[config.mk]
export PLATFORM = asap7
export DESIGN_NAME = write_back_unit_flat
export DESIGN_NICKNAME = d
export VERILOG_FILES = /design/src/rtl/write_back_unit_if.sv /design/src/rtl/write_back_unit.sv /design/src/flat_wrapper.sv
export SDC_FILE = /design/constraint.sdc
export NUM_CORES = 1
export LEC_CHECK = 0
export BUFFER_PORTS_ARGS = -buffer_cell BUFx2_ASAP7_75t_R
export CORE_ASPECT_RATIO = 0.5
export CORE_MARGIN = 2
export CORE_UTILIZATION = 60
export CORNER = TC
export CTS_BUF_LIST = BUFx4_ASAP7_75t_R BUFx8_ASAP7_75t_R
export DETAILED_ROUTE_END_ITERATION = 7
export PLACE_DENSITY = 0.89
export SYNTH_ARGS = -nofsm -noshare
export SYNTH_HDL_FRONTEND = slang
export SYNTH_SLANG_ARGS = --single-unit
[constraint.sdc]
# times in ps, capacitances in fF
create_clock -name clk -period 500 [get_ports clk]
set_input_delay 100 -clock clk [delete_from_list [all_inputs] [get_ports clk]]
set_output_delay 100 -clock clk [all_outputs]
set_load 3 [all_outputs]
[src/rtl/write_back_unit_if.sv]
// Bus between the write-back stage and its neighbours: result sources on the
// producer side, head-of-queue write port on the register-file side.
interface write_back_unit_if #(
  parameter int WIDTH   = 32,
  parameter int NUM_SRC = 4,
  parameter int DEPTH   = 2
) ();
  localparam int OFF_W  = $clog2(WIDTH / 8);
  localparam int SEL_W  = (NUM_SRC > 1) ? $clog2(NUM_SRC) : 1;
  localparam int PEND_W = $clog2(DEPTH) + 1;

  logic [NUM_SRC*WIDTH-1:0] Src_Data;
  logic [SEL_W-1:0]         Src_Sel;
  logic [2:0]               Load_Mode;
  logic [OFF_W-1:0]         Byte_Offset;
  logic [4:0]               Dest_Reg;
  logic                     In_Valid;
  logic                     In_Ready;
  logic                     RF_Write_En;
  logic [4:0]               RF_Write_Addr;
  logic [WIDTH-1:0]         RF_Write_Data;
  logic                     RF_Ready;
  logic                     Align_Error;
  logic [PEND_W-1:0]        Pending;

  modport slave (
    input  Src_Data, Src_Sel, Load_Mode, Byte_Offset, Dest_Reg, In_Valid, RF_Ready,
    output In_Ready, RF_Write_En, RF_Write_Addr, RF_Write_Data, Align_Error, Pending
  );

  modport master (
    output Src_Data, Src_Sel, Load_Mode, Byte_Offset, Dest_Reg, In_Valid, RF_Ready,
    input  In_Ready, RF_Write_En, RF_Write_Addr, RF_Write_Data, Align_Error, Pending
  );
endinterface

[src/rtl/write_back_unit.sv]
// MIPS write-back stage: source select, load alignment/extension on the memory
// source, and a small result queue handshaking into the register file.
module write_back_unit #(
  parameter int WIDTH   = 32,
  parameter int NUM_SRC = 4,
  parameter int MEM_SRC = 1,
  parameter int DEPTH   = 2
) (
  input logic               clk,
  input logic               rst_n,
  write_back_unit_if.slave  bus
);
  localparam int OFF_W  = $clog2(WIDTH / 8);
  localparam int SEL_W  = (NUM_SRC > 1) ? $clog2(NUM_SRC) : 1;
  localparam int PTR_W  = $clog2(DEPTH);
  localparam int PEND_W = PTR_W + 1;

  typedef enum logic [2:0] {
    LD_WORD   = 3'd0,
    LD_BYTE_S = 3'd1,
    LD_BYTE_U = 3'd2,
    LD_HALF_S = 3'd3,
    LD_HALF_U = 3'd4
  } load_mode_e;

  logic [WIDTH-1:0]  src_word;
  logic [WIDTH-1:0]  ext_word;
  logic [7:0]        byte_lane;
  logic [15:0]       half_lane;
  logic              is_mem;
  logic              is_half;
  logic              accept;
  logic              push;
  logic              pop;

  logic [WIDTH-1:0]  data_q [DEPTH];
  logic [4:0]        addr_q [DEPTH];
  logic [PTR_W-1:0]  wr_ptr_q, wr_ptr_d;
  logic [PTR_W-1:0]  rd_ptr_q, rd_ptr_d;
  logic [PTR_W-1:0]  rd_sel;
  logic [PEND_W-1:0] count_q, count_d;
  logic              align_q, align_d;

  // NOTE: every variable assigned in always_comb gets a default first, so no
  // path through the block can leave it unassigned and infer a latch.
  always_comb begin
    src_word = '0;
    for (int i = 0; i < NUM_SRC; i++) begin
      if (bus.Src_Sel == SEL_W'(i)) src_word = bus.Src_Data[i*WIDTH +: WIDTH];
    end
  end

  assign is_mem    = (int'(bus.Src_Sel) == MEM_SRC);
  assign byte_lane = src_word[{bus.Byte_Offset, 3'b000} +: 8];
  assign half_lane = src_word[{bus.Byte_Offset[OFF_W-1:1], 4'b0000} +: 16];

  always_comb begin
    ext_word = src_word;
    is_half  = 1'b0;
    if (is_mem) begin
      case (load_mode_e'(bus.Load_Mode))
        LD_BYTE_S: ext_word = {{(WIDTH-8){byte_lane[7]}}, byte_lane};
        LD_BYTE_U: ext_word = {{(WIDTH-8){1'b0}}, byte_lane};
        LD_HALF_S: begin
          ext_word = {{(WIDTH-16){half_lane[15]}}, half_lane};
          is_half  = 1'b1;
        end
        LD_HALF_U: begin
          ext_word = {{(WIDTH-16){1'b0}}, half_lane};
          is_half  = 1'b1;
        end
        default:   ext_word = src_word;
      endcase
    end
  end

  assign bus.In_Ready    = (count_q < PEND_W'(DEPTH));
  assign bus.RF_Write_En = (count_q != '0);
  assign accept = bus.In_Valid & bus.In_Ready;
  assign push   = accept & (bus.Dest_Reg != 5'd0);
  assign pop    = bus.RF_Write_En & bus.RF_Ready;

  always_comb begin
    wr_ptr_d = push ? wr_ptr_q + PTR_W'(1) : wr_ptr_q;
    rd_ptr_d = pop  ? rd_ptr_q + PTR_W'(1) : rd_ptr_q;
    count_d  = count_q;
    case ({push, pop})
      2'b10:   count_d = count_q + PEND_W'(1);
      2'b01:   count_d = count_q - PEND_W'(1);
      default: count_d = count_q;
    endcase
    align_d = align_q | (accept & is_half & bus.Byte_Offset[0]);
  end

  // NOTE: sequential state uses non-blocking assignments so every register
  // samples pre-edge values regardless of statement order.
  always_ff @(posedge clk or negedge rst_n) begin
    if (!rst_n) begin
      wr_ptr_q <= '0;
      rd_ptr_q <= '0;
      count_q  <= '0;
      align_q  <= 1'b0;
    end else begin
      wr_ptr_q <= wr_ptr_d;
      rd_ptr_q <= rd_ptr_d;
      count_q  <= count_d;
      align_q  <= align_d;
    end
  end

  // NOTE: the queue storage is reset because its contents drive the write
  // port directly, and the port must read zero straight out of reset.
  always_ff @(posedge clk or negedge rst_n) begin
    if (!rst_n) begin
      for (int i = 0; i < DEPTH; i++) begin
        data_q[i] <= '0;
        addr_q[i] <= '0;
      end
    end else if (push) begin
      data_q[wr_ptr_q] <= ext_word;
      addr_q[wr_ptr_q] <= bus.Dest_Reg;
    end
  end

  // When empty, show the slot just popped so the port holds its last value.
  assign rd_sel            = (count_q == '0) ? rd_ptr_q - PTR_W'(1) : rd_ptr_q;
  assign bus.RF_Write_Addr = addr_q[rd_sel];
  assign bus.RF_Write_Data = data_q[rd_sel];
  assign bus.Align_Error   = align_q;
  assign bus.Pending       = count_q;
endmodule

[src/flat_wrapper.sv]
// flat-port wrapper written by rule: the top's interface ports become plain ports
module write_back_unit_flat 
#(
  parameter int WIDTH   = 32,
  parameter int NUM_SRC = 4,
  parameter int MEM_SRC = 1,
  parameter int DEPTH   = 2
)
  (clk, rst_n, bus_Src_Data, bus_Src_Sel, bus_Load_Mode, bus_Byte_Offset, bus_Dest_Reg, bus_In_Valid, bus_RF_Ready, bus_In_Ready, bus_RF_Write_En, bus_RF_Write_Addr, bus_RF_Write_Data, bus_Align_Error, bus_Pending);
  write_back_unit_if #(.WIDTH(WIDTH), .NUM_SRC(NUM_SRC), .DEPTH(DEPTH)) bus_i ();
  input logic clk;
  input logic rst_n;
  input wire logic [$bits(bus_i.Src_Data)-1:0] bus_Src_Data;
  input wire logic [$bits(bus_i.Src_Sel)-1:0] bus_Src_Sel;
  input wire logic [$bits(bus_i.Load_Mode)-1:0] bus_Load_Mode;
  input wire logic [$bits(bus_i.Byte_Offset)-1:0] bus_Byte_Offset;
  input wire logic [$bits(bus_i.Dest_Reg)-1:0] bus_Dest_Reg;
  input wire logic [$bits(bus_i.In_Valid)-1:0] bus_In_Valid;
  input wire logic [$bits(bus_i.RF_Ready)-1:0] bus_RF_Ready;
  output wire logic [$bits(bus_i.In_Ready)-1:0] bus_In_Ready;
  output wire logic [$bits(bus_i.RF_Write_En)-1:0] bus_RF_Write_En;
  output wire logic [$bits(bus_i.RF_Write_Addr)-1:0] bus_RF_Write_Addr;
  output wire logic [$bits(bus_i.RF_Write_Data)-1:0] bus_RF_Write_Data;
  output wire logic [$bits(bus_i.Align_Error)-1:0] bus_Align_Error;
  output wire logic [$bits(bus_i.Pending)-1:0] bus_Pending;
  assign bus_i.Src_Data = bus_Src_Data;
  assign bus_i.Src_Sel = bus_Src_Sel;
  assign bus_i.Load_Mode = bus_Load_Mode;
  assign bus_i.Byte_Offset = bus_Byte_Offset;
  assign bus_i.Dest_Reg = bus_Dest_Reg;
  assign bus_i.In_Valid = bus_In_Valid;
  assign bus_i.RF_Ready = bus_RF_Ready;
  assign bus_In_Ready = bus_i.In_Ready;
  assign bus_RF_Write_En = bus_i.RF_Write_En;
  assign bus_RF_Write_Addr = bus_i.RF_Write_Addr;
  assign bus_RF_Write_Data = bus_i.RF_Write_Data;
  assign bus_Align_Error = bus_i.Align_Error;
  assign bus_Pending = bus_i.Pending;
  write_back_unit #(.WIDTH(WIDTH), .NUM_SRC(NUM_SRC), .MEM_SRC(MEM_SRC), .DEPTH(DEPTH)) u_core (.clk(clk), .rst_n(rst_n), .bus(bus_i));
endmodule
[asap7_excerpts/config.mk]
# Excerpt of asap7/config.mk
# A value set with ?= is a default, which the design's own settings replace.
export DONT_USE_CELLS          = *x1p*_ASAP7* *xp*_ASAP7*
export DONT_USE_CELLS          += SDF* ICG*
export PLACE_DENSITY ?= 0.60
export MIN_ROUTING_LAYER       ?= M2
export MIN_CLK_ROUTING_LAYER   ?= M4
export MAX_ROUTING_LAYER       ?= M7
[asap7_excerpts/tech.lef]
# Excerpt of asap7/lef/asap7_tech_1x_201209.lef
LAYER M1
  TYPE ROUTING ;
  DIRECTION VERTICAL ;
  PITCH 0.036 ;
  WIDTH 0.018 ;
END M1
LAYER M2
  TYPE ROUTING ;
  DIRECTION HORIZONTAL ;
  WIDTH 0.018 ;
  PITCH 0.045 0.036 ;
END M2
LAYER M3
  TYPE ROUTING ;
  DIRECTION VERTICAL ;
  PITCH 0.036 ;
  WIDTH 0.018 ;
END M3
LAYER M4
  TYPE ROUTING ;
  DIRECTION HORIZONTAL ;
  PITCH 0.048 ;
  WIDTH 0.024 ;
END M4
LAYER M5
  TYPE ROUTING ;
  DIRECTION VERTICAL ;
  PITCH 0.048 ;
  WIDTH 0.024 ;
END M5
LAYER M6
  TYPE ROUTING ;
  DIRECTION HORIZONTAL ;
  PITCH 0.064 ;
  WIDTH 0.032 ;
END M6
LAYER M7
  TYPE ROUTING ;
  DIRECTION VERTICAL ;
  PITCH 0.064 ;
  WIDTH 0.032 ;
  TYPE ROUTING ;
  DIRECTION VERTICAL ;
END M7
# Excerpt of asap7/lef/asap7sc7p5t_28_R_1x_220121a.lef
SITE asap7sc7p5t
  CLASS CORE ;
  SIZE 0.054 BY 0.270 ;
END asap7sc7p5t
[asap7_excerpts/setRC.tcl]
# Excerpt of asap7/setRC.tcl
# Resistance in kohm and capacitance in fF, per um of wire. Final timing uses extracted values instead.
set_layer_rc -layer M2 -resistance 4.62311E-02 -capacitance 1.84542E-01
set_layer_rc -layer M3 -resistance 3.63251E-02 -capacitance 1.53955E-01
set_layer_rc -layer M4 -resistance 2.03083E-02 -capacitance 1.89434E-01
set_layer_rc -layer M5 -resistance 1.93005E-02 -capacitance 1.71593E-01
set_layer_rc -layer M6 -resistance 1.18619E-02 -capacitance 1.76146E-01
set_layer_rc -layer M7 -resistance 1.25311E-02 -capacitance 1.47030E-01
set_wire_rc -signal -resistance 3.23151E-02 -capacitance 1.73323E-01
set_wire_rc -clock -resistance 5.13971E-02 -capacitance 1.44549E-01
[asap7_excerpts/cells.lib]
/* Excerpt of the cell library that the flow read, with its values unchanged. Cells: for some kinds
   of gate, the type with the most instances after synthesis of run 1. It also covers part of the
   worst setup path after synthesis of run 1. Delay tables are given for some arcs of that path, cut
   to the rows and columns near its slews and loads. Where several tables fit an arc's edges, the
   slowest sets its delay; tables that set no delay on this path are left out. Units and nominal
   conditions, the same in each file, are given once. Other cells, attributes and tables are
   omitted. */
/* asap7/lib/NLDM/asap7sc7p5t_AO_RVT_TT_nldm_211120.lib.gz */
library (asap7sc7p5t_AO_RVT_TT_nldm_211120) {
  delay_model : table_lookup;
  capacitive_load_unit (1,ff);
  leakage_power_unit : "1pW";
  time_unit : "1ps";
  voltage_unit : "1V";
  nom_temperature : 25;
  nom_voltage : 0.7;
  operating_conditions (PVT_0P7V_25C) {
    process : 1;
    temperature : 25;
    voltage : 0.7;
  }
  lu_table_template (delay_template_7x7_x1) {
    variable_1 : input_net_transition;
    variable_2 : total_output_net_capacitance;
  }
  cell (AOI21x1_ASAP7_75t_R) {
    area : 0.11664;
    leakage_power () {
      value : 126.959;
    }
    pin (Y) {
      direction : output;
      function : "(!A1 * !B) + (!A2 * !B)";
      timing () {
        related_pin : "B";
        timing_sense : negative_unate;
        timing_type : combinational;
        when : "(A1 * !A2)";
        cell_rise (delay_template_7x7_x1) {
          index_1 ("5, 10");
          index_2 ("2.88, 5.76");
          values ( \
            "18.8431, 30.0584", \
            "20.4118, 31.6265" \
          );
        }
      }
    }
    pin (A1) {
      direction : input;
      capacitance : 1.11252;
    }
    pin (A2) {
      direction : input;
      capacitance : 0.963289;
    }
    pin (B) {
      direction : input;
      capacitance : 1.13437;
    }
  }
}
/* asap7/lib/NLDM/asap7sc7p5t_INVBUF_RVT_TT_nldm_220122.lib.gz */
library (asap7sc7p5t_INVBUF_RVT_TT_nldm_211120) {
  lu_table_template (delay_template_7x7_x1) {
    variable_1 : input_net_transition;
    variable_2 : total_output_net_capacitance;
  }
  cell (BUFx2_ASAP7_75t_R) {
    area : 0.0729;
    pin (Y) {
      direction : output;
      function : "A";
      timing () {
        related_pin : "A";
        timing_sense : positive_unate;
        timing_type : combinational;
        cell_fall (delay_template_7x7_x1) {
          index_1 ("10, 20, 40, 80");
          index_2 ("2.88, 5.76");
          values ( \
            "23.2247, 28.4881", \
            "26.8191, 32.0155", \
            "33.4216, 38.7057", \
            "42.5447, 48.1008" \
          );
        }
      }
    }
    pin (A) {
      direction : input;
      capacitance : 0.534279;
    }
  }
}
/* asap7/lib/NLDM/asap7sc7p5t_OA_RVT_TT_nldm_211120.lib.gz */
library (asap7sc7p5t_OA_RVT_TT_nldm_211120) {
  cell (OA211x2_ASAP7_75t_R) {
    area : 0.11664;
    leakage_power () {
      value : 158.446;
    }
    pin (Y) {
      direction : output;
      function : "(A1 * B * C) + (A2 * B * C)";
    }
    pin (A1) {
      direction : input;
      capacitance : 0.488092;
    }
    pin (A2) {
      direction : input;
      capacitance : 0.516908;
    }
    pin (B) {
      direction : input;
      capacitance : 0.393812;
    }
    pin (C) {
      direction : input;
      capacitance : 0.404454;
    }
  }
}
/* asap7/lib/NLDM/asap7sc7p5t_SEQ_RVT_TT_nldm_220123.lib */
library (asap7sc7p5t_SEQ_RVT_TT_nldm_220123) {
  cell (DFFASRHQNx1_ASAP7_75t_R) {
    area : 0.37908;
    leakage_power () {
      value : 288.555;
    }
    pin (QN) {
      direction : output;
      function : "IQN";
    }
    pin (CLK) {
      direction : input;
      capacitance : 0.462899;
    }
    pin (D) {
      direction : input;
      capacitance : 0.561679;
    }
    pin (RESETN) {
      direction : input;
      capacitance : 0.73979;
    }
    pin (SETN) {
      direction : input;
      capacitance : 1.07945;
    }
    ff (IQN,IQNN) {
      clear : "!SETN";
      clocked_on : "CLK";
      next_state : "!D";
      preset : "!RESETN";
    }
  }
}
/* asap7/lib/NLDM/asap7sc7p5t_SIMPLE_RVT_TT_nldm_211120.lib.gz */
library (asap7sc7p5t_SIMPLE_RVT_TT_nldm_211120) {
  lu_table_template (delay_template_7x7_x1) {
    variable_1 : input_net_transition;
    variable_2 : total_output_net_capacitance;
  }
  cell (AND2x2_ASAP7_75t_R) {
    area : 0.08748;
    leakage_power () {
      value : 149.786;
    }
    pin (Y) {
      direction : output;
      function : "(A * B)";
      timing () {
        related_pin : "B";
        timing_sense : positive_unate;
        timing_type : combinational;
        cell_fall (delay_template_7x7_x1) {
          index_1 ("20, 40");
          index_2 ("1.44, 2.88");
          values ( \
            "24.3725, 27.4639", \
            "30.8326, 34.0313" \
          );
        }
      }
    }
    pin (A) {
      direction : input;
      capacitance : 0.483326;
    }
    pin (B) {
      direction : input;
      capacitance : 0.526322;
    }
  }
  cell (NAND2x1_ASAP7_75t_R) {
    area : 0.08748;
    leakage_power () {
      value : 91.2355;
    }
    pin (Y) {
      direction : output;
      function : "(!A) + (!B)";
      timing () {
        related_pin : "B";
        timing_sense : negative_unate;
        timing_type : combinational;
        cell_rise (delay_template_7x7_x1) {
          index_1 ("20, 40");
          index_2 ("1.44, 2.88, 5.76");
          values ( \
            "16.7799, 22.6515, 34.1504", \
            "22.5123, 29.8862, 41.8162" \
          );
        }
      }
    }
    pin (A) {
      direction : input;
      capacitance : 0.990183;
    }
    pin (B) {
      direction : input;
      capacitance : 0.990331;
    }
  }
  cell (XOR2x2_ASAP7_75t_R) {
    area : 0.16038;
    pin (Y) {
      direction : output;
      function : "(A * !B) + (!A * B)";
      timing () {
        related_pin : "B";
        timing_sense : negative_unate;
        timing_type : combinational;
        when : "A";
        cell_fall (delay_template_7x7_x1) {
          index_1 ("40, 80");
          index_2 ("1.44, 2.88");
          values ( \
            "33.2331, 36.2239", \
            "37.781, 40.801" \
          );
        }
      }
    }
    pin (A) {
      direction : input;
      capacitance : 0.920837;
    }
    pin (B) {
      direction : input;
      capacitance : 0.972031;
    }
  }
}
# Cells and area after synthesis of run 1, for the excerpt's cell types
# cell_type count total_area_um2
set synth_cells_by_type {}
lappend synth_cells_by_type {AND2x2 88 7.698}
lappend synth_cells_by_type {DFFASRHQNx1 79 29.947}
lappend synth_cells_by_type {NAND2x1 78 6.823}
lappend synth_cells_by_type {AOI21x1 65 7.582}
lappend synth_cells_by_type {OA211x2 60 6.998}
lappend synth_cells_by_type {BUFx2 47 3.426}
lappend synth_cells_by_type {XOR2x2 2 0.321}
lappend synth_cells_by_type {{types not in the excerpt (28)} 302 30.166}
lappend synth_cells_by_type {{all cells} 721 92.962}

# Slew, load and delay along the worst setup path after synthesis of run 1
# No wires, ideal clock.
dict set report synth_path_start {
  path_kind {register -> output}
  launch_clock_arrival_ps 0.0
}
# cell_type pins edge_in_out in_slew_ps load_fF cell_delay_ps
set synth_arcs {}
lappend synth_arcs {DFFASRHQNx1 CLK->QN rise->fall 0.0 3.53 68.5}
lappend synth_arcs {BUFx2 A->Y fall->fall 42.3 4.92 37.7}
lappend synth_arcs {NAND2x1 B->Y fall->rise 21.7 5.44 33.5}
lappend synth_arcs {XOR2x2 B->Y rise->fall 57.7 1.07 34.5}
lappend synth_arcs {BUFx2 A->Y fall->fall 11.1 5.28 28.0}
lappend synth_arcs {BUFx2 A->Y fall->fall 22.1 5.26 31.8}
lappend synth_arcs {AND2x2 B->Y fall->fall 22.2 1.13 24.4}
lappend synth_arcs {AOI21x1 B->Y fall->rise 9.4 3.00 20.7}
dict set report synth_path_end {
  arrival_time_ps 279.1
  t_required_ps 400.0
  path_slack_ps 120.9
}

==> results of run 1 <==
per-stage QoR:
step | std cells | util
2_1_floorplan | 799 | -
3_3_place_gp | 1001 | 0.7103
3_5_place_dp | 1001 | 0.7103
4_1_cts | 1016 | 0.7208
5_1_grt | 1017 | 0.7223
6_report | 1017 | 0.7223
area by class of cell:
cell class	count	area, um2	share of cell area
sequential	79	29.95	0.2734
clock inverter	3	0.2187	0.001997
timing repair buffer	197	14.67	0.1339
clock buffer	12	1.371	0.01251
tie	79	3.455	0.03155
tap	64	1.866	0.01704
inverter	51	2.260	0.02063
multi-input combinational	532	55.74	0.5089
placed cells by master, fill, tap and decap left out, drive strengths merged:
| cell | n |
|---|---|
| BUF | 209 |
| AND2 | 88 |
| DFFASRHQN | 79 |
| TIEHI | 79 |
| NAND2 | 79 |
| AOI21 | 65 |
| OA211 | 60 |
| INV | 54 |
| AND3 | 38 |
| AO21 | 38 |
| AOI211 | 32 |
| NOR2 | 27 |
| OR3 | 25 |
| OA21 | 20 |
| OAI21 | 9 |
| OR2 | 7 |
| OR4 | 7 |
| AO221 | 7 |
| AO32 | 6 |
| XNOR2 | 6 |
| AND4 | 4 |
| OR5 | 3 |
| NAND3 | 3 |
| XOR2 | 2 |
| AOI221 | 2 |
| AND5 | 1 |
| NOR3 | 1 |
| AO22 | 1 |
| AOI22 | 1 |
cells by family (layout without fill, tap and decap cells):
logic type      after synthesis  in the layout  share of synthesized area
compound gates              241            241                     0.3120
xor+xnor                      7              8                    0.01208
buf+inv                     110            263                    0.08030
simple gates                283            283                     0.2731
flops                        79             79                     0.3221
other cells                   1             79                  0.0004705
how the worst max path moves through the flow:
stage | depth (start not counted) | slack [ps] | start | endpoint
5_1_grt | 5 | 7 | u_core.bus.Pending[1]$_DFFE_PN0P_ | bus_RF_Write_Data[3]
3_5_place_dp | 8 | 62 | bus_Src_Sel[0] | u_core.data_q[34]$_DFFE_PN0P_
4_1_cts | 4 | 17 | u_core.bus.Pending[1]$_DFFE_PN0P_ | bus_RF_Write_Data[3]
6_report | 5 | 14 | u_core.bus.Pending[1]$_DFFE_PN0P_ | bus_RF_Write_Data[3]
2_1_floorplan | 7 | 121 | u_core.bus.Pending[1]$_DFFE_PN0P_ | bus_RF_Write_Data[10]
3_3_place_gp | 8 | 68 | bus_Src_Sel[0] | u_core.data_q[36]$_DFFE_PN0P_
worst max-delay path, cell delays in order, from the launching register on:
cell	delay, ps
DFFASRHQNx1	96
NAND2x2	31
XOR2x2	94
AND2x2	43
AOI21x1	13
BUFx2	32
state kept, by name (all words and copies together) (netlist names):
name,flops
u_core.addr_q,10
u_core.bus.Align_Error,1
u_core.bus.Pending,2
u_core.data_q,64
u_core.rd_ptr_q,1
u_core.wr_ptr_q,1
power by group through the flow:
stage,clock network [mW],registers [mW],logic (mW)
after floorplan,0,0.392,0.629
after global placement,0,0.401,0.811
after detailed placement,0,0.404,0.820
after CTS,0.115,0.398,0.823
after global routing,0.121,0.407,0.861
final,0.116,0.402,0.822
metal layers:
metal	track usage	share of wire	vias to the layer above
M7	0	0	-
M6	0	0	0
M5	0.03085	0.041	0
M4	0.08695	0.23	111
M3	0.1926	0.41	848
M2	0.2465	0.31	4155
M1	-	-	2897
==> reports/summary.md, run 1 <==
Setup total negative slack on the finished layout was measured at 0 ps. The via count of the first global-routing pass was 7133; the share of the synthesized area in the top cell type was 0.3221. The highest net fanout along the worst path works out to 38.

The tools report the worst reg2reg path startpoint as u_core.bus.Pending[1]$_DFFE_PN0P_. The worst reg-to-reg setup slack was 157 ps. Type of destination of the critical path: an output port. Setup violations remaining at the end of the flow were counted as 0.

The logs give 0 for the count of unresolved DRC violations after routing and 0 for the number of instances resized during post-cts repair. After technology mapping, the gate count stands at 721. The critical path in this run is classified as register to output port. The logs give 0.6131 for the starting density of the core and 96 for the maximum number of pins on one net before global-route repair.

The clock passes through at most 2 buffers. For this run, the leading register cell type out of synthesis is DFFASRHQNx1. The run finished with clean final reports.

The number of buffers added on ports is 185. Post-CTS timing repair inserted 0 buffers for setup. The logs give 733.0 uW for the internal power summed over all cells and 386 ps for the endpoint arrival time on the critical path. The cell area after layout is 109.5 um2. The commonest cells after synthesis are AND2x2 (88), DFFASRHQNx1 (79), NAND2x1 (78), AOI21x1 (65), OA211x2 (60). The worst register-to-register path has a depth of 5.

For this design the total switching power over the nets is 607.2 uW. Setup repair after global routing left no endpoint under its margin. Net switching share of the total power: 0.4530.

Before antenna repair, the detailed router went through 4 iterations. The max-cap violation count came out at 0. The power density over the cells was 12240 mW/mm2. CTS built an H-tree with a depth of 3.

The min-delay analysis places its worst path in the category primary input to async pin. After clock tree synthesis, the clock-pin slew on the worst setup and hold paths is 24 ps. The tools report the clock tree root driver cell as BUFx4. Summed over all nets, wire length on M4 after detailed routing comes to 625 um.

The last weighted congestion value of the routability-driven placer is 0.6336, and the hold violation count in the final report is 0. After detailed routing, the M3 layer carries 1.107 mm of wire. The leakage power summed over all cells came out at 75.52 nW.

The total clock sinks is 79, and the synthesized area per cell is 0.1289 um2. The floorplan has 32 rows. Clock skew on the completed layout was measured at 4.396 ps. The sequential element share of the synthesized area is 0.3221, and the time the worst path needs with I/O delays and setup is 486.2 ps.

The post-synthesis cell type count was 35. Detailed placement finished with a half-perimeter wire length of 2.088 mm. The total power consumption of the routed design came out at 1.340 mW.

The count of nets left with antenna violations after detail routing is 0, and the fill cell total of the finished layout is 805. The logs give 0 for the count of inserted antenna diode cells and 64 ps for the worst-skew pair later-pin latency. The run gives 0.2486 as the worst relative slew slack.

After detailed routing, the average wire length per cell comes to 2.624 um. Length of routed wiring on M2: 825 um. The worst-case IR drop observed on VDD is 4.152 mV.

After floorplanning, the core was sized to cover 151.6 um2. The terminus of the critical flop-to-flop path was u_core.data_q[62]$_DFFE_PN0P_. Global routing finished with a remaining overflow of 0. The power share of the combinational group is 0.613, and the number of max-slew violations in the final report is 0. The warning count from the yosys run is 1, and the slew at the pin closest to its max-slew limit is 240.4 ps. In this run, synthesis produced a sequential element count of 79. The logs give 183 for the number of DRC markers in iteration 0 and 13.82 ps for the smallest setup slack after layout.

Across all hold checks on the routed design, the worst slack comes to 31.31 ps. The floorplan step defined a die boundary enclosing 276.6 um2. The most area-hungry cell type in the Yosys netlist was DFFASRHQNx1. TritonCTS built the clock tree. Aggregate global-route resource usage: 0.1123. The floorplan die width is 21.60 um, and the total number of vias is 8011.

The sequential fraction of design power was 0.300; the count of boundary I/O pins was 186. In the routed layout, each cell is associated on average with a via count of 7.877. The required time reported for the critical path endpoint was 400 ps; the total of hold buffers inserted after clock tree synthesis was 0.

The clock network power share is 0.087, and the post-detailed-placement cell area is 107.7 um2. Static timing analysis puts the maximum clock frequency at 2057 MHz. The area growth from synthesis to layout is 17.82%. The first global-routing pass estimated 3.939 mm of wire.

In the final design database the tool counted 1093 nets. The vertical extent of the die came out at 12.80 um. The final clock period utilization by the worst path was 0.9724; the async set-reset flop share out of synthesis was 1.000. AND2x2 is the most common cell in the netlist. Yosys attributes the largest share of cell area to DFFASRHQNx1 (32%), AND2x2 (8.3%), AOI21x1 (8.2%). STA classifies the critical path startpoint as a register. The cell area after technology mapping was 92.96 um2; the worst setup timing slack at the placement stage was 61.80 ps. TritonCTS created 9 clock buffers. The final layout contains routed wiring with a total length of 2.669 mm.

Fraction of final layout cells with drive strength greater than 1: 0.4166.
(Power assumes the default switching activity.)
==> run 2: changes to the inputs <==
--- a/config.mk
+++ b/config.mk
@@ -6,13 +6,15 @@
 export NUM_CORES = 1
 export LEC_CHECK = 0
 export BUFFER_PORTS_ARGS = -buffer_cell BUFx2_ASAP7_75t_R
+export CELL_PAD_IN_SITES_DETAIL_PLACEMENT = 2
+export CELL_PAD_IN_SITES_GLOBAL_PLACEMENT = 2
 export CORE_ASPECT_RATIO = 0.5
 export CORE_MARGIN = 2
-export CORE_UTILIZATION = 60
+export CORE_UTILIZATION = 38
 export CORNER = TC
 export CTS_BUF_LIST = BUFx4_ASAP7_75t_R BUFx8_ASAP7_75t_R
 export DETAILED_ROUTE_END_ITERATION = 7
-export PLACE_DENSITY = 0.89
+export PLACE_DENSITY_LB_ADDON = 0.1
 export SYNTH_ARGS = -nofsm -noshare
 export SYNTH_HDL_FRONTEND = slang
 export SYNTH_SLANG_ARGS = --single-unit
==> reports/summary.md, run 2 (same netlist as run 1, synthesis figures left out) <==
The setup TNS is 0 ps (unchanged). The worst-case clock skew was 3.117 ps (-1.279 ps); the H-tree depth was 3 (unchanged). For the worst-skew pair later-pin latency, the log shows 54 ps (-10 ps).

For the count of boundary I/O pins, the log shows 186 (unchanged). The total number of vias is 7910 (-1.3%), and the number of standard-cell rows in the floorplan is 40 (+25%). The count of unresolved DRC violations after routing was 0 (unchanged); the max-cap violation count was 0 (unchanged). The vertical extent of the die works out to 15.06 um (+18%). The total clock sinks was 79 (unchanged).

The die area is 393.4 um2 (+42%). The tools report the clock network power share as 0.107 (+0.020). The cell with the largest stage delay on the worst path is XOR2x2. The floorplan die width works out to 26.12 um (+21%). Walking the worst path, the cells encountered are BUFx3, NAND2x1, XOR2x2, AND2x2, AOI21x1, BUFx2.

The library cell used most frequently in the layout, excluding fill and tap cells, is BUFx2. The via count of the first global-routing pass came out at 7540 (+5.7%). The net switching power figure was 609.2 uW (+0.32%).

The net switching share of the total power was 0.4419 (-0.01118); the number of flip-flops in the largest register was 64 (unchanged). The power density over the cells is 12410 mW/mm2 (+1.4%), and the hold violation count in the final report is 0 (unchanged). The critical path startpoint category is a register. The count of nets left with antenna violations after detail routing came out at 0 (unchanged). The root buffer cell chosen for the clock tree is BUFx8.

The post-layout instance count excluding filler cells came out at 1039 (+2.2%). The run gives 1.379 mW (+2.9%) as the total power consumption of the routed design. The tools report the first-pass iteration count of the detailed router as 6 (+2). The flow ran to the end, and the final reports show no timing, DRC or antenna violations.

The internal power summed over all cells was 769.4 uW (+5.0%). The aggregate global routing overflow was 0 (unchanged). The tools report the starting density of the core as 0.3907 (-0.2224).

The highest net fanout along the worst path was 38 (unchanged); the number of buffers on the longest clock path was 2 (unchanged). For the sum of routed wire length over all layers, the log shows 3.185 mm (+19%). The run gives 0.288 (-0.012) as the sequential fraction of design power. The tools report the count of inserted antenna diode cells as 0 (unchanged). The total of hold buffers inserted after clock tree synthesis was 0 (unchanged); the post-detailed-placement half-perimeter wirelength was 2.543 mm (+22%). The worst relative slew slack came out at 0.1297 (-0.1189). The time the worst path needs with I/O delays and setup was 458.9 ps (-27.24 ps).

First-pass GRT wire length: 4.625 mm (+17%). In the layout the commonest cells are BUFx2 (184), AND2x2 (88), DFFASRHQNx1 (79), TIEHIx1 (79), NAND2x1 (78). The leakage power summed over all cells is 77.68 nW (+2.9%). Critical setup path kind: register to output port.

The fraction of final layout cells with drive strength greater than 1 was 0.4202 (+0.003650); the buffer and inverter count on the worst path was 2 (+1). The worst setup path is captured at an output port. The run gives 242 (+32%) as the number of DRC markers in iteration 0. The average detailed-routed wire length per instance is 3.065 um (+17%).

The run gives 400 ps (about the same) as the required time reported for the critical path endpoint. Counting flops per register, the top entry is u_core.data_q. The fill cell total of the finished layout was 1630 (+100%); the standard cell core area was 237.9 um2 (+57%). The tools report the last weighted congestion value of the routability-driven placer as 0.5897 (-6.9%). The maximum number of pins on one net before global-route repair was 91 (-5.2%); the number of placed instances, taps included was 1023 (+2.2%). TritonCTS built the clock tree.

The slew at the pin closest to its max-slew limit works out to 278.5 ps (+38.04 ps). The number of clock buffers inserted by TritonCTS is 9 (unchanged), and the buffer count from post-CTS setup fixing is 0 (unchanged). The maximum cell stage delay along the critical path was 93 ps (-4 ps).

The logs give 0 (unchanged) for the number of instances resized during post-cts repair and 0 (unchanged) for the final number of setup-violating endpoints. Power share of the combinational group: 0.605 (-0.008). The class of the tightest hold or removal check is register to register. Clock edge transition at the registers on the reported setup and hold paths: 17 ps (-7 ps).

The endpoint arrival time on the critical path was 359 ps (-27 ps); the aggregate global-route resource usage was 0.09570 (-0.01663). Relative to the synthesized area, the layout overhead comes to 19.50%. The detail-routed via count per cell is 7.613 (-3.4%), and the worst-case vdd ir drop is 6.158 mV (+48%).

Setup repair after global routing left no endpoint under its margin. Peak clock frequency supported by timing: 2179 MHz (+5.9%). The number of max-slew violations in the final report came out at 0 (unchanged). The final-stage net count came out at 1098 (+0.46%).

Final clock period utilization by the worst path: 0.9179 (-0.05448). Number of buffers added on ports: 185 (unchanged). Among cell families on the critical path, the largest total delay comes from XOR/XNOR gates.
[run 2: cell count changes in the layout (fill, tap and decap cells not counted), sizes merged]
| cell | previous run | this run |
|---|---|---|
| BUF | 209 | 216 |
| XNOR2 | 6 | 5 |
[run 2: worst reg2reg max path, stage by stage (launching register included)]
cell	delay [ps]
DFFASRHQNx1	76
INVx1	25
AND4x1	39
AND2x2	27
AND3x1	25
AND3x1	59
BUFx6f	43
AOI211x1	17
[run 2: final cells by class]
class | count | area (um2) | area share
clock buffer | 13 | 2.056 | 0.01851
clock inverter | 3 | 0.2187 | 0.001969
inverter | 51 | 2.260 | 0.02034
multi-input combinational | 531 | 55.51 | 0.4997
sequential | 79 | 29.95 | 0.2696
tap | 80 | 2.333 | 0.02100
tie | 79 | 3.455 | 0.03111
timing repair buffer | 203 | 15.31 | 0.1378
[run 2: stage by stage]
stage	hold slack, ps	worst slack [ps]	utilization	cell area (um2)
after global routing	64.90	27.41	0.4669	111.1
after floorplan	59.89	120.9	-	96.37
after detailed placement	62.90	60.41	0.4573	108.8
final	62.46	41.06	0.4669	111.1
after global placement	62.44	64.94	0.4573	108.8
after CTS	63.32	41.78	0.4669	111.1
[run 2: metal layers]
layer / track usage / wire length, um
M2: 0.2242 / 1296
M3: 0.1551 / 1253
M4: 0.06139 / 446
M5: 0.03564 / 188
M6: 0 / 0
M7: 0 / 0
[run 2: power groups by stage]
| stage | sequential (mW) | combinational, mW | clock [mW] |
|---|---|---|---|
| floorplan | 0.392 | 0.629 | 0 |
| global placement | 0.399 | 0.843 | 0 |
| detailed placement | 0.402 | 0.848 | 0 |
| CTS | 0.398 | 0.851 | 0.149 |
| global route | 0.403 | 0.882 | 0.155 |
| finish | 0.397 | 0.834 | 0.148 |
[run 2: final timing paths]
kind	startpoint	end	slack [ps]	cells after the start
max in group asynchronous	rst_n	u_core.data_q[35]$_DFFE_PN0P_	334	2
setup reg to reg	u_core.wr_ptr_q$_DFFE_PN0P_	u_core.data_q[19]$_DFFE_PN0P_	180	7
setup / recovery	u_core.bus.Pending[1]$_DFFE_PN0P_	bus_RF_Write_Data[6]	41	6
hold reg to reg	u_core.data_q[23]$_DFFE_PN0P_	u_core.data_q[23]$_DFFE_PN0P_	62	1
min in group asynchronous	rst_n	u_core.addr_q[5]$_DFFE_PN0P_	94	2
hold / removal	u_core.data_q[23]$_DFFE_PN0P_	u_core.data_q[23]$_DFFE_PN0P_	62	1
==> run 3: changes to the inputs <==
--- a/config.mk
+++ b/config.mk
@@ -6,6 +6,7 @@
 export NUM_CORES = 1
 export LEC_CHECK = 0
 export BUFFER_PORTS_ARGS = -buffer_cell BUFx2_ASAP7_75t_R
+export CAP_MARGIN = 0
 export CELL_PAD_IN_SITES_DETAIL_PLACEMENT = 2
 export CELL_PAD_IN_SITES_GLOBAL_PLACEMENT = 2
 export CORE_ASPECT_RATIO = 0.5
@@ -14,7 +15,7 @@
 export CORNER = TC
 export CTS_BUF_LIST = BUFx4_ASAP7_75t_R BUFx8_ASAP7_75t_R
 export DETAILED_ROUTE_END_ITERATION = 7
-export PLACE_DENSITY_LB_ADDON = 0.1
+export PLACE_DENSITY_LB_ADDON = 0.15
 export SYNTH_ARGS = -nofsm -noshare
 export SYNTH_HDL_FRONTEND = slang
 export SYNTH_SLANG_ARGS = --single-unit
==> reports/summary.md, run 3 (same netlist as run 1, synthesis figures left out) <==
The run finished with clean final reports. The final-stage net count was 1096 (-0.18%). The slew at the pin closest to its max-slew limit was 263.9 ps (-14.59 ps); the number of buffers on the longest clock path was 2 (unchanged).

The run gives 0.1753 (+0.04559) as the worst relative slew slack. The run gives 110.9 um2 (-0.18%) as the cell area after layout. The logs give 0 (unchanged) for the number of instances resized during post-cts repair and 0 (unchanged) for the count of nets left with antenna violations after detail routing. The time the worst path needs with I/O delays and setup was 486.0 ps (+27.11 ps); the share of the core filled with cells was 0.4660 (-0.0008570). First-pass iteration count of the detailed router: 4 (-2). The worst-skew pair later-pin latency is 54 ps (about the same), and the count of unresolved DRC violations after routing is 0 (unchanged). Final number of setup-violating endpoints: 0 (unchanged). The highest net fanout along the worst path was 38 (unchanged); the aggregate global-route resource usage was 0.09599 (+0.0002812). The post-detailed-placement half-perimeter wirelength is 2.544 mm (about the same). The peak clock frequency supported by timing is 2057 MHz (-5.6%).

The run gives 3.201 mm (+0.50%) as the sum of routed wire length over all layers. The floorplan die width came out at 26.12 um (unchanged). Clock edge transition at the registers on the reported setup and hold paths: 16 ps (about the same). The tools report the count of boundary I/O pins as 186 (unchanged). Walking the worst path, the cells encountered are NAND2x1, XOR2x2, AND2x2, AOI21x1, BUFx2. Die area: 393.4 um2 (unchanged). Required time reported for the critical path endpoint: 400 ps (about the same).

The endpoint arrival time on the critical path is 386 ps (+27 ps). The last weighted congestion value of the routability-driven placer was 0.5874 (-0.39%); the final clock period utilization by the worst path was 0.9721 (+0.05421). The post-detailed-placement cell area was 108.7 um2 (-0.11%); the number of buffers added on ports was 185 (unchanged). Maximum number of pins on one net before global-route repair: 70 (-23%). The number of max-slew violations in the final report is 0 (unchanged).

The tools report the starting density of the core as 0.3907 (unchanged). Maximum cell stage delay along the critical path: 94 ps (+2 ps). The worst setup path is launched from a register. For the number of clock buffers inserted by TritonCTS, the log shows 9 (unchanged). The via count of the first global-routing pass was 7597 (+0.76%). The detail-routed via count per cell was 7.811 (+2.6%). The H-tree depth was 3 (unchanged). The top cell types in the final layout, fill and taps aside, are BUFx2 (184), AND2x2 (88), DFFASRHQNx1 (79), TIEHIx1 (79), NAND2x1 (78). For the number of DRC markers in iteration 0, the log shows 282 (+17%). Leaving out fill and tap cells, the most frequent cell in the layout is BUFx2.

The tools report the count of inserted antenna diode cells as 0 (unchanged). TritonCTS built the clock tree. The power density over the cells works out to 12440 mW/mm2 (+0.25%). The max-cap violation count was 0 (unchanged); the number of standard-cell rows in the floorplan was 40 (unchanged). For the setup TNS, the log shows 0 ps (unchanged). The cell with the largest stage delay on the worst path is XOR2x2. STA classifies the critical path endpoint as an output port.

Buffer count from post-CTS setup fixing: 0 (unchanged). The tree is rooted in a BUFx8. The run gives 4.650 mm (+0.54%) as the first-pass GRT wire length. Class of the tightest hold or removal check: primary input to async pin.

Setup repair after global routing left no endpoint under its margin. The number of flip-flops in the largest register is 64 (unchanged). The total clock sinks was 79 (unchanged).

The vertical extent of the die is 15.06 um (unchanged), and the fraction of final layout cells with drive strength greater than 1 is 0.4178 (-0.002428). The logs give 237.9 um2 (unchanged) for the standard cell core area and 6.774 mV (+10%) for the worst-case vdd ir drop. The synthesis-to-layout area growth works out to 19.28%.

Hold violation count in the final report: 0 (unchanged). u_core.data_q holds more flip-flops than any other register. For the aggregate global routing overflow, the log shows 0 (unchanged).

The critical setup path kind is register to output port. The leakage power summed over all cells is 77.30 nW (-0.48%). The logs give 1.379 mW (about the same) for the total power consumption of the routed design and 0 (unchanged) for the total of hold buffers inserted after clock tree synthesis.

The total number of vias is 8084 (+2.2%), and the worst-case clock skew is 3.178 ps (+0.06054 ps). The average detailed-routed wire length per instance is 3.093 um (+0.89%).
-- run 3: changes by cell type in the layout (fill, tap and decap cells not counted) --
cell,before,now
INVx4,1,0
BUFx8,10,11
BUFx6f,4,5
INVx3,2,1
BUFx3,15,12
BUFx4,3,2
-- run 3: power breakdown --
part | switching [mW] | total (mW) | internal [mW] | leakage [nW]
Sequential | 0.0732 | 0.401 | 0.328 | 14.7
Combinational | 0.473 | 0.833 | 0.360 | 59.7
Clock | 0.0636 | 0.145 | 0.0819 | 2.92
-- run 3: final cells by class --
class                           count  area [um2]
Clock buffer                       13       2.129
Tap cell                           80       2.333
Fill cell                        1635       127.1
Tie cell                           79       3.455
Timing Repair Buffer              201       15.19
Sequential cell                    79       29.95
Multi-Input combinational cell    531       55.51
Clock inverter                      1     0.05832
Inverter                           51       2.260
-- run 3: final timing paths --
| check | start | depth (start not counted) | end | slack (ps) |
|---|---|---|---|---|
| worst max-delay path | u_core.bus.Pending[1]$_DFFE_PN0P_ | 5 | bus_RF_Write_Data[3] | 14 |
| worst min-delay path | rst_n | 1 | u_core.addr_q[8]$_DFFE_PN0P_ | 45 |
| worst max register to register | u_core.bus.Pending[1]$_DFFE_PN0P_ | 5 | u_core.data_q[9]$_DFFE_PN0P_ | 178 |
| worst min register to register | u_core.data_q[25]$_DFFE_PN0P_ | 1 | u_core.data_q[25]$_DFFE_PN0P_ | 62 |
| max in group asynchronous | rst_n | 2 | u_core.data_q[14]$_DFFE_PN0P_ | 308 |
| min in group clk | u_core.data_q[25]$_DFFE_PN0P_ | 1 | u_core.data_q[25]$_DFFE_PN0P_ | 62 |
-- run 3: metrics by stage --
step	hold WS [ps]	cells	setup slack (ps)
detailed placement	62.33	1021	61.49
global placement	62.53	1021	66.36
CTS	44.61	1035	18.41
finish	45.36	1035	13.96
floorplan	59.89	799	120.9
global route	42.32	1035	4.547
-- run 3: routing by layer --
layer  vias up  routed length [um]  GRT usage
M5           0                 185    0.03533
M4         144                 419    0.05332
M2        4433                1283     0.2263
M6           0                   0          0
M1        2902                   -          -
M3         605                1313     0.1609
M7           -                   0          0
-- run 3: worst max-delay path, delay by kind of cell, from the launching register on --
| kind | cells | cell delay (ps) |
|---|---|---|
| XOR/XNOR | 1 | 94 |
| buffers and inverters | 1 | 33 |
| flip-flops | 1 | 93 |
| AO/OA/AOI/OAI | 1 | 14 |
| AND/OR/NAND/NOR | 2 | 77 |
